### src/rtl/nbcac_pkg.sv
// Constants and types shared by the NBCAC packer, encoder and decoder.
package nbcac_pkg;

    localparam int unsigned NBCAC_DATA_W = 22;
    localparam int unsigned NBCAC_CODE_W = 31;

    typedef logic [NBCAC_DATA_W-1:0] nbcac_data_t;

    // Bits needed for a counter that spans 0..max_val inclusive.
    function automatic int unsigned cnt_bits(int unsigned max_val);
        return $clog2(max_val + 1);
    endfunction

endpackage

### src/rtl/nbcac_bit_accum.sv
// LSB-first bit accumulator: inserts IN_W-bit chunks above the current fill and
// extracts the low WORD_W bits as a word. Bits above fill are always zero.
module nbcac_bit_accum
    import nbcac_pkg::*;
#(
    parameter int unsigned IN_W   = 8,
    parameter int unsigned WORD_W = NBCAC_DATA_W,
    localparam int unsigned ACC_W  = WORD_W + IN_W - 1,
    localparam int unsigned FILL_W = cnt_bits(ACC_W)
) (
    input  logic              clk_i,
    input  logic              rst_ni,
    input  logic              ins_i,
    input  logic [IN_W-1:0]   ins_data_i,
    input  logic              ext_i,
    input  logic              clr_i,
    output logic [WORD_W-1:0] word_o,
    output logic [FILL_W-1:0] fill_o
);

    logic [ACC_W-1:0]  acc_q, acc_d;
    logic [FILL_W-1:0] fill_q, fill_d;
    logic [ACC_W-1:0]  ins_vec;

    assign ins_vec = ACC_W'(ins_data_i) << fill_q;

    always_comb begin
        acc_d  = acc_q;
        fill_d = fill_q;
        if (clr_i) begin
            acc_d  = '0;
            fill_d = '0;
        end else if (ext_i) begin
            acc_d  = acc_q >> WORD_W;
            fill_d = fill_q - FILL_W'(WORD_W);
        end else if (ins_i) begin
            acc_d  = acc_q | ins_vec;
            fill_d = fill_q + FILL_W'(IN_W);
        end
    end

    always_ff @(posedge clk_i or negedge rst_ni) begin
        if (!rst_ni) begin
            acc_q  <= '0;
            fill_q <= '0;
        end else begin
            acc_q  <= acc_d;
            fill_q <= fill_d;
        end
    end

    assign word_o = acc_q[WORD_W-1:0];
    assign fill_o = fill_q;

endmodule

### src/rtl/nbcac_word_packer.sv
// Packs a byte stream LSB-first into WORD_W-bit words for the NBCAC encoder.
// Optional end-of-frame flush of a zero-padded partial word: NBCAC_PACKER_FLUSH_EN.
module nbcac_word_packer
    import nbcac_pkg::*;
#(
    parameter int unsigned IN_W   = 8,
    parameter int unsigned WORD_W = NBCAC_DATA_W,
    parameter int unsigned CNT_W  = 16
) (
    input  logic              clock,
    input  logic              rst_n,
    input  logic [IN_W-1:0]   in_data,
    input  logic              in_valid,
    output logic              in_ready,
    input  logic              flush,
    output logic [WORD_W-1:0] word_out,
    output logic              word_valid,
    input  logic              word_ready,
    output logic              word_partial,
    output logic [CNT_W-1:0]  word_count
);

    localparam int unsigned FILL_W = cnt_bits(WORD_W + IN_W - 1);

    logic [WORD_W-1:0] acc_word;
    logic [FILL_W-1:0] fill;
    logic              full, slot_free, do_word, do_partial, flush_pend, accept;

    logic [WORD_W-1:0] word_q;
    logic              valid_q, partial_q;
    logic [CNT_W-1:0]  count_q;

    assign full      = fill >= FILL_W'(WORD_W);
    assign slot_free = !valid_q || word_ready;
    assign do_word   = full && slot_free;
    assign in_ready  = !full && !flush_pend;
    assign accept    = in_valid && in_ready;

`ifdef NBCAC_PACKER_FLUSH_EN
    logic flush_pend_q;

    assign flush_pend = flush_pend_q;
    // Full words drain first; the residue goes out only once fill is below a word.
    assign do_partial = flush_pend_q && !full && (fill != '0) && slot_free;

    always_ff @(posedge clock or negedge rst_n) begin
        if (!rst_n) begin
            flush_pend_q <= 1'b0;
        end else if (flush) begin
            flush_pend_q <= 1'b1;
        end else if (fill == '0) begin
            flush_pend_q <= 1'b0;
        end
    end
`else
    logic unused_flush;

    assign unused_flush = flush;
    assign flush_pend   = 1'b0;
    assign do_partial   = 1'b0;
`endif

    nbcac_bit_accum #(
        .IN_W   (IN_W),
        .WORD_W (WORD_W)
    ) u_accum (
        .clk_i      (clock),
        .rst_ni     (rst_n),
        .ins_i      (accept),
        .ins_data_i (in_data),
        .ext_i      (do_word),
        .clr_i      (do_partial),
        .word_o     (acc_word),
        .fill_o     (fill)
    );

    always_ff @(posedge clock or negedge rst_n) begin
        if (!rst_n) begin
            word_q    <= '0;
            valid_q   <= 1'b0;
            partial_q <= 1'b0;
            count_q   <= '0;
        end else begin
            if (do_word || do_partial) begin
                word_q    <= acc_word;
                valid_q   <= 1'b1;
                partial_q <= do_partial;
            end else if (word_ready) begin
                valid_q <= 1'b0;
            end
            if (valid_q && word_ready) begin
                count_q <= count_q + CNT_W'(1);
            end
        end
    end

    assign word_out     = word_q;
    assign word_valid   = valid_q;
    assign word_partial = partial_q;
    assign word_count   = count_q;

endmodule

### config.mk
export PLATFORM = ihp-sg13g2
export DESIGN_NAME = nbcac_word_packer
export DESIGN_NICKNAME = d
export VERILOG_FILES = /design/src/rtl/nbcac_pkg.sv /design/src/rtl/nbcac_bit_accum.sv /design/src/rtl/nbcac_word_packer.sv
export SDC_FILE = /design/constraint.sdc
export NUM_CORES = 1
export LEC_CHECK = 0
export BUFFER_PORTS_ARGS = -buffer_cell sg13g2_buf_2
export CAP_MARGIN = 5
export CORE_MARGIN = 30
export CORE_UTILIZATION = 55
export DETAILED_ROUTE_END_ITERATION = 10
export PLACE_DENSITY = 0.78
export SKIP_CTS_REPAIR_TIMING = 1
export SKIP_LAST_GASP = 1
export SLEW_MARGIN = 20
export SYNTH_ARGS = -nofsm -noshare
export SYNTH_HDL_FRONTEND = slang
export SYNTH_SLANG_ARGS = --single-unit
export TNS_END_PERCENT = 5
### constraint.sdc
create_clock -name clock -period 2.51 [get_ports clock]
set_input_delay 0.502 -clock clock [delete_from_list [all_inputs] [get_ports clock]]
set_output_delay 0.502 -clock clock [all_outputs]
set_load 0.1 [all_outputs]
Yosys cells after proc, flatten, opt, wreduce, memory -nomap -nowiden
Cells that the tools add are included.
W data, S select, Z words.
{"block": "op_classes", "shifts": 1, "n_reduce_logical": 8, "n_lt_le_gt_ge": 1, "bitwise_logic": 1, "n_mux": 6, "add_sub_neg": 3}
{"operator": "$mux W29", "count": 2}
{"operator": "$or A29 B29 Y29", "count": 1}
{"operator": "$shl A8 B5 Y29", "count": 1}
{"operator": "$add A16 B1 Y16 const B", "count": 1}
{"operator": "$mux W5", "count": 2}
{"operator": "$add A5 B4 Y5 const B", "count": 1}
{"operator": "$ge A5 B5 Y1 const B", "count": 1}
{"operator": "$sub A5 B5 Y5 const B", "count": 1}
{"operator": "$reduce_bool A2 Y1", "count": 2}
{"operator": "$logic_and A1 B1 Y1", "count": 3}
{"operator": "$logic_not A1 Y1", "count": 2}
{"operator": "$mux W1", "count": 2}
{"operator": "$logic_or A1 B1 Y1", "count": 1}
{"block": "totals", "elab_cells": 25, "output_inout_bits": 41, "register_bits": 73}

Depth between registers and ports, before layout
Gate-level depths: netlist of run 1.
{"block": "logic_depth", "word_depth": 5, "mapped_depth": 7}

Modules after synthesis
A second synthesis of run 1 with hierarchy kept.
{"block": "hier_totals", "cells_unflattened": 326, "hier_area_um2": 6279.4}
{"mod": "nbcac_bit_accum", "instances": 1, "area_each_um2": 3438.1, "seq_area_each_um2": 1616.6, "cells_per_inst": 215}
{"mod": "nbcac_word_packer", "instances": 1, "area_each_um2": 2841.4, "seq_area_each_um2": 1910.6, "cells_per_inst": 111}

Worst setup path after synthesis of run 1
OpenSTA, ideal clock, no wires.
{"block": "synth_timing", "path_type": "register to register", "start": "register count_q[0] (netlist: word_count[0])", "end": "register count_q[12] (netlist: word_count[12])", "t_required_ns": 2.372, "arrival_ns": 1.451, "stages_incl_launch_ff": 5, "synth_period_minus_slack_ns": 1.588, "slack_ns": 0.922, "cell_sequence": "dfrbpq_1 -> nand4_1 -> nor4_2 -> nand4_1 -> xnor2_1"}
{"block": "synth_via", "elab_chain_len": 1}
{"element": "start: declaration", "line_no": "nbcac_word_packer.sv:31", "text": "logic [CNT_W-1:0] count_q;"}
{"element": "start signal: assignment", "line_no": "nbcac_word_packer.sv:92", "text": "count_q <= count_q + CNT_W'(1);"}
{"element": "$add A16 B1 Y16", "line_no": "nbcac_word_packer.sv:92"}
No other way between the ends.
A chain may end at the register's enable or synchronous reset.

Final worst setup path of run 1
{"block": "layout_timing", "start": "register u_accum.fill_q[3] (netlist: u_accum.fill_o[3])", "end": "output in_ready"}
{"block": "layout_via", "elab_chain_len": 2}
{"element": "start: declaration", "line_no": "nbcac_bit_accum.sv:22", "text": "logic [FILL_W-1:0] fill_q, fill_d;"}
{"element": "start signal: assignment", "line_no": "nbcac_bit_accum.sv:48", "text": "fill_q <= fill_d;"}
{"element": "$ge A5 B5 Y1", "line_no": "nbcac_word_packer.sv:33", "text": "assign full = fill >= FILL_W'(WORD_W);"}
{"element": "$logic_not A1 Y1", "line_no": "nbcac_word_packer.sv:36", "text": "assign in_ready = !full && !flush_pend;"}
{"element": "end: declaration", "line_no": "nbcac_word_packer.sv:14", "text": "output logic in_ready,"}
No other way between the ends.

==> impl_metrics.ini, run 1 <==
[detailed_routing]
first_iter_violations = 127
vias = 2249
drt.antenna.violating_nets = 0
drcViolationCount = 0
wl_per_cell_um = 27.7
routed_wl_mm = 10.3
routed_via_density = 6.08
first_pass_iters = 4

[status]
status = complete, but fails checks
failed_checks = max-fanout violations

[synth]
syn_area_per_cell_um2 = 20.6
syn_area_um2 = 5770
synth_area_leaders = dfrbpq_1 (61%), mux2_1 (10%), xnor2_1 (4.0%)
ys_types = 25
netlist_instances = 280
syn_nets = 293
yosysSeqAreaShare = 0.612
synth_seq_cells = 72
yosysTopAreaCellShare = 0.612
yosysTopAreaCell = dfrbpq_1
ys_warn_count = 1

[clock_tree]
path_clk_slew_ns = 0.03
cts_buffer_depth = 2
clock-root-buffer = buf_4
htree_levels = 4
cts_sinks = 72
numCtsBuffers = 17
tritoncts = built
clock_latency_ns = 0.33

[global_routing]
overflow = 0
grt_pass1_wl_mm = 15.7
grt_max_degree = 17
grt_pass1_vias = 2365
grt_antenna_before_repair = 0
track_usage = 0.0545

[placed_design]
dp_hpwl_mm = 8.02
portBuffers = 51
place_worst_setup_slack_ns = 0.796
gp_congestion = 0.554

[power_and_ir_drop]
ir_drop_mv = 8.10
power.density_nw_per_um2 = 714
p_leak_uw = 0.274

[sta]
max_slew_margin = 0.780
worst_pin_slew_ns = 0.553
min_period_ns = 1.63
setup_viol = 0
rsz0062_at_grt = false
drv_fanout = 1
worst_slack_ns = 0.876
fmax_mhz = 612
skew_ns = 0.00348
hold_violations = 0
drv_slew = 0
min_period_over_period = 0.651
tns_ns = 0

[setup_path]
rr_startpoint = u_accum.fill_o[2]$_DFFE_PN0P_
timing.rr.end = u_accum.fill_o[3]$_DFFE_PN0P_
reg2regPathDepth = 6
worstPathArrival_ns = 1.13
start_kind = flip-flop
regToRegSetupSlack_ns = 1.03
path_max_fanout = 7
cp-end-kind = primary output
critical_path_required_ns = 2.01
crit_type = reg2out
startpoint = u_accum.fill_o[3]$_DFFE_PN0P_

[finish]
layout-drive-gt1-share = 0.189
nets = 377
fill_cells = 481
n_antenna_cell = 0
final_cell_mix = dfrbpq_1 (72), buf_2 (52), mux2_1 (32)
syn_to_final_growth_pct = 17.3
layout_commonest_cell = dfrbpq_1

[hold_path]
hp-class = reg2reg
holdPathStages = 2
hp-start = u_accum.acc_q[10]$_DFFE_PN0P_
whs_endpoint = u_accum.acc_q[10]$_DFFE_PN0P_

[die]
taps = 0
rows = 27
ios = 54
die-area_um2 = 26400
die_w_um = 162
start_util = 0.555
dieHeight_um = 162
core_um2 = 10400

[run]
cap_violations = 0
==> logic make-up (layout without fill, tap and decap cells) <==
kind of cell,count (synthesis),after routing,synth area share
other cells,1,1,0.00126
xor+xnor,18,18,0.0453
buf+inv,21,111,0.0249
simple gates,86,86,0.128
mux,32,32,0.101
compound gates,50,50,0.0877
flops,72,72,0.612
==> cell usage after synthesis <==
| cell type | count |
|---|---|
| a21o_1 | 4 |
| a21oi_1 | 17 |
| a221oi_1 | 4 |
| a22oi_1 | 9 |
| and2_1 | 13 |
| and3_1 | 3 |
| buf_1 | 10 |
| buf_2 | 3 |
| dfrbpq_1 | 72 |
| inv_1 | 8 |
| mux2_1 | 32 |
| nand2_1 | 29 |
| nand2b_1 | 5 |
| nand3_1 | 5 |
| nand3b_1 | 1 |
| nand4_1 | 4 |
| nor2_1 | 13 |
| nor2b_1 | 9 |
| nor3_1 | 2 |
| nor4_1 | 1 |
| nor4_2 | 1 |
| o21ai_1 | 16 |
| tielo | 1 |
| xnor2_1 | 16 |
| xor2_1 | 2 |
==> worst max-delay path by stage <==
stage | endpoint | cells past startpoint
floorplan | word_count[12]$_DFFE_PN0P_ | 4
global placement | word_count[15]$_DFFE_PN0P_ | 5
global route | in_ready | 3
finish | in_ready | 3
CTS | in_ready | 3
detailed placement | word_count[15]$_DFFE_PN0P_ | 5
==> layer usage <==
metal	part of all wire	wire length (um)	up-vias	track usage
Metal4	0.0098	100	0	0.00120
Metal3	0.48	4970	28	0.0938
Metal1	-	-	1198	-
Metal5	0	0	-	0
Metal2	0.51	5190	1023	0.126
==> area by class of cell <==
type / instances / area, um2 / area share
clock inverter: 8 / 43.5 / 0.00644
timing repair buffer: 78 / 660 / 0.0977
tie: 1 / 7.26 / 0.00107
clock buffer: 17 / 392 / 0.0580
sequential: 72 / 3530 / 0.522
inverter: 8 / 43.5 / 0.00644
multi-input combinational: 186 / 2090 / 0.309
==> critical path, stage by stage, from the launching register on <==
cell,delay (ns)
dfrbpq_1,0.24
a21oi_1,0.20
nand2b_1,0.13
buf_2,0.23
==> state kept, by name, summed over array words and instances, names as in the netlist <==
register / count
u_accum.acc_q: 29
word_out: 22
u_accum.fill_o: 4
word_count: 16
word_valid: 1
==> stage by stage <==
stage	hold WS, ns	utilization	area, um2	cells	power (uW)
after floorplan	0.255	-	5770	280	3650
after global placement	0.265	0.609	6330	345	4020
after detailed placement	0.275	0.609	6330	345	4060
after CTS	0.285	0.651	6760	370	4860
after global routing	0.297	0.651	6760	370	5030
final	0.282	0.651	6760	370	4830
==> power by group <==
| group | internal (uW) | switching (uW) | total (uW) |
|---|---|---|---|
| Clock | 489 | 301 | 790 |
| Sequential | 2130 | 168 | 2300 |
| Combinational | 546 | 1190 | 1740 |
Note: power is estimated with default switching activity, not from simulation.
==> inputs of run 2 (changes only) <==
==> constraint.sdc (replaced) <==
create_clock -name clock -period 1.6 [get_ports clock]
set_input_delay 0.32 -clock clock [delete_from_list [all_inputs] [get_ports clock]]
set_output_delay 0.32 -clock clock [all_outputs]
set_load 0.1 [all_outputs]
==> run 2 against run 1 <==
The flow still finishes with violations (max-fanout violations). Sequential cell count unchanged. Clock-buffer cell count unchanged. Register-to-register slack got worse by 0.66 ns. First-iteration DRC count decreased by 20%. Clock power increased by 58%. Hold slack got worse by 0.080 ns. Clock skew increased by 0.0013 ns. Largest power group unchanged.
==> impl_metrics.ini, run 2 (synthesis gave the netlist of run 1 again) <==
[sta]
drv_slew = 0
tns_ns = 0
hold_violations = 0
setup_viol = 0
skew_ns = 0.00478
rsz0062_at_grt = false
min_period_over_period = 0.857
worst_pin_slew_ns = 0.368
fmax_mhz = 730
max_slew_margin = 0.853
min_period_ns = 1.37
drv_fanout = 1

[status]
failed_checks = max-fanout violations
status = complete, but fails checks

[finish]
n_antenna_cell = 0
largest_register = u_accum.acc_q
layout-drive-gt1-share = 0.190
fill_cells = 505
final_cell_area_um2 = 6830
layout_commonest_cell = dfrbpq_1
nets = 386
largest_register_ffs = 29
final_cell_mix = dfrbpq_1 (72), buf_2 (54), buf_1 (33)
syn_to_final_growth_pct = 18.5

[clock_tree]
tritoncts = built
path_clk_slew_ns = 0.03
clock_latency_ns = 0.33
clock-root-buffer = buf_4
htree_levels = 4
cts_sinks = 72
numCtsBuffers = 17
cts_buffer_depth = 2

[global_routing]
grt_pass1_wl_mm = 15.7
overflow = 0
track_usage = 0.0539
grt_antenna_before_repair = 0
grt_pass1_vias = 2460
grt_max_degree = 17

[placed_design]
postPlaceCellArea_um2 = 6400
portBuffers = 51
gp_congestion = 0.551
dp_hpwl_mm = 7.98

[die]
start_util = 0.555
rows = 27
die_w_um = 162
taps = 0
dieHeight_um = 162
ios = 54
core_um2 = 10400
die-area_um2 = 26400

[setup_path]
crit_type = reg2out
rr_startpoint = word_valid$_DFFE_PN0P_
critical_path_required_ns = 1.28
start_kind = flip-flop
startpoint = u_accum.fill_o[1]$_DFFE_PN0P_
path_max_fanout = 4
worstPathArrival_ns = 1.05
cp-end-kind = primary output

[detailed_routing]
routed_via_density = 6.02
first_iter_violations = 101
wl_per_cell_um = 27.0
dr_wl_metal4_um = 119
routed_wl_mm = 10.2
vias = 2280
drcViolationCount = 0
wl_metal2_mm = 5.26
dr_wl_metal3_mm = 4.86
first_pass_iters = 4
drt.antenna.violating_nets = 0

[power_and_ir_drop]
p_leak_uw = 0.265
power.density_nw_per_um2 = 1110
ir_drop_mv = 7.00

[run]
cap_violations = 0

[hold_path]
hp-start = word_ready
hp-class = in2reg
==> run 2: critical path, stage by stage, from the launching register on <==
cell and delay, ns:
dfrbpq_1 0.20, a21oi_1 0.16, nand2b_1 0.13, buf_2 0.24
==> run 2: metrics by stage <==
stage	worst slack [ns]	hold slack, ns	total power [uW]	cells	utilization
3_5_place_dp	0.219	0.272	6380	354	0.616
3_3_place_gp	0.277	0.265	6330	354	0.616
4_1_cts	0.203	0.186	7640	379	0.658
5_1_grt	0.131	0.180	7910	379	0.658
2_1_floorplan	0.0116	0.255	5730	280	-
6_report	0.229	0.202	7590	379	0.658
==> run 2: path summary, 6_finish.rpt <==
kind	endpoint	slack [ns]	cells past startpoint
worst max register to register	word_count[12]$_DFFE_PN0P_	0.37	4
max in group asynchronous	u_accum.acc_q[17]$_DFFE_PN0P_	0.93	3
worst min register to register	u_accum.acc_q[28]$_DFFE_PN0P_	0.28	1
min in group asynchronous	word_out[11]$_DFFE_PN0P_	0.22	1
worst max-delay path	in_ready	0.23	3
worst min-delay path	word_count[0]$_DFFE_PN0P_	0.20	3
==> run 2: report_power, final <==
group / internal, uW / switching (uW) / total (uW)
Combinational: 874 / 1880 / 2760
Clock: 767 / 479 / 1250
Sequential: 3340 / 245 / 3590
==> run 2: metal layers <==
layer / up-vias / track usage / share of wire
Metal1: 1216 / - / -
Metal2: 1034 / 0.125 / 0.51
Metal3: 30 / 0.0922 / 0.47
Metal4: 0 / 0.00103 / 0.012
Metal5: - / 0 / 0
==> run 2: cell type report <==
type,count,area [um2],area share
Tie cell,1,7.26,0.00106
Clock buffer,17,392,0.0574
Timing Repair Buffer,87,729,0.107
Inverter,8,43.5,0.00637
Sequential cell,72,3530,0.516
Multi-Input combinational cell,186,2090,0.306
Clock inverter,8,43.5,0.00637
==> inputs of run 3 (changes only) <==
--- a/config.mk
+++ b/config.mk
@@ -9,6 +9,7 @@
 export CAP_MARGIN = 5
 export CORE_MARGIN = 30
 export CORE_UTILIZATION = 55
+export CTS_BUF_LIST = sg13g2_buf_8
 export DETAILED_ROUTE_END_ITERATION = 10
 export PLACE_DENSITY = 0.78
 export SKIP_CTS_REPAIR_TIMING = 1
==> run 3 against run 2 <==
The run still ends with max-fanout violations unresolved. Final area rose by 0.13%. Hold slack improved by 0.078 ns. Die area did not move. Largest cell class unchanged. Via count barely moved. Critical endpoint unchanged. Combinational power barely moved.
==> impl_metrics.ini, run 3 (synthesis gave the netlist of run 1 again) <==
[setup_path]
critical_path_required_ns = 1.28
cp.buffers_inverters = 1
start_kind = flip-flop
cp-end-kind = primary output
worstPathArrival_ns = 0.95
critPathSlowestCell = buf_2
reg2regPathDepth = 4
crit_chain = a21oi_1 > nand2b_1 > buf_2
crit_family = buffers and inverters
crit_type = reg2out
path_max_fanout = 4
slowest_delay_ns = 0.24
path_depth = 3

[finish]
largest_register_ffs = 29
layout-drive-gt1-share = 0.190
post-route-util = 0.659
nets = 386
final_cell_mix = dfrbpq_1 (72), buf_2 (54), buf_1 (33)
largest_register = u_accum.acc_q
layout_commonest_cell = dfrbpq_1
syn_to_final_growth_pct = 18.6
n_antenna_cell = 0

[global_routing]
overflow = 0
track_usage = 0.0539
grt_antenna_before_repair = 0
grt_max_degree = 17
grt_pass1_vias = 2460
grt_pass1_wl_mm = 15.7

[sta]
tns_ns = 0
min_period_over_period = 0.796
worst_pin_slew_ns = 0.368
rsz0062_at_grt = false
hold_violations = 0
min_period_ns = 1.27
drv_slew = 0
drv_fanout = 1
fmax_mhz = 785
max_slew_margin = 0.853
skew_ns = 0.00445
setup_viol = 0

[die]
rows = 27
dieHeight_um = 162
die_w_um = 162
start_util = 0.555
taps = 0
die-area_um2 = 26400
core_um2 = 10400
ios = 54

[detailed_routing]
routed_wl_mm = 10.2
wl_metal2_mm = 5.20
dr_wl_metal3_mm = 4.85
dr_wl_metal4_um = 158
drcViolationCount = 0
wl_per_cell_um = 26.9
drt.antenna.violating_nets = 0
routed_via_density = 6.02
first_pass_iters = 4
first_iter_violations = 109
vias = 2282

[status]
failed_checks = max-fanout violations
status = complete, but fails checks

[clock_tree]
cts_sinks = 72
clock-root-buffer = buf_8
path_clk_slew_ns = 0.03
numCtsBuffers = 17
cts_buffer_depth = 2
tritoncts = built
htree_levels = 4
clock_latency_ns = 0.22

[power_and_ir_drop]
finalPower_uw = 7610
ir_drop_mv = 7.00
p_leak_uw = 0.265
power.density_nw_per_um2 = 1110

[run]
cap_violations = 0

[hold_path]
holdPathStages = 1
hp-class = reg2reg

[placed_design]
gp_congestion = 0.551
dp_hpwl_mm = 7.98
portBuffers = 51
run 3: changes by cell type in the layout (fill, tap and decap cells not counted):
cell / delta
buf_4: -1
buf_8: +1
run 3: stage by stage:
| stage | area, um2 | hold WS [ns] | instances | worst slack [ns] |
|---|---|---|---|---|
| global route | 6840 | 0.289 | 379 | 0.223 |
| floorplan | 5770 | 0.255 | 280 | 0.0116 |
| finish | 6840 | 0.280 | 379 | 0.326 |
| CTS | 6840 | 0.281 | 379 | 0.314 |
| detailed placement | 6400 | 0.272 | 354 | 0.219 |
| global placement | 6400 | 0.265 | 354 | 0.277 |
run 3: metal layers:
metal,global-route usage,part of all wire,up-vias
Metal5,0,0,-
Metal4,0.00103,0.015,0
Metal3,0.0922,0.47,26
Metal2,0.125,0.51,1040
Metal1,-,-,1216
run 3: worst paths after layout:
path                            slack, ns                       endpoint                     startpoint
worst max-delay path                 0.33                       in_ready  u_accum.fill_o[1]$_DFFE_PN0P_
worst min-delay path                 0.28  u_accum.acc_q[28]$_DFFE_PN0P_  u_accum.acc_q[28]$_DFFE_PN0P_
worst max register to register       0.37     word_count[12]$_DFFE_PN0P_         word_valid$_DFFE_PN0P_
worst min register to register       0.28  u_accum.acc_q[28]$_DFFE_PN0P_  u_accum.acc_q[28]$_DFFE_PN0P_
max in group asynchronous            0.83  u_accum.acc_q[17]$_DFFE_PN0P_                          rst_n
min in group asynchronous            0.32       word_out[11]$_DFFE_PN0P_                          rst_n
run 3: final cells by class:
type | instances | area [um2]
Clock buffer | 17 | 401
Clock inverter | 8 | 43.5
Fill cell | 503 | 3550
Inverter | 8 | 43.5
Multi-Input combinational cell | 186 | 2090
Sequential cell | 72 | 3530
Tie cell | 1 | 7.26
Timing Repair Buffer | 87 | 729
run 3: worst reg2reg max path: stages (launching register included):
cell	delay, ns
dfrbpq_1	0.23
nand4_1	0.20
nor4_2	0.36
nand4_1	0.20
xnor2_1	0.12
run 3: report_power, final:
part | internal (uW) | switching, uW
registers | 3350 | 246
clock network | 786 | 478
logic | 874 | 1880
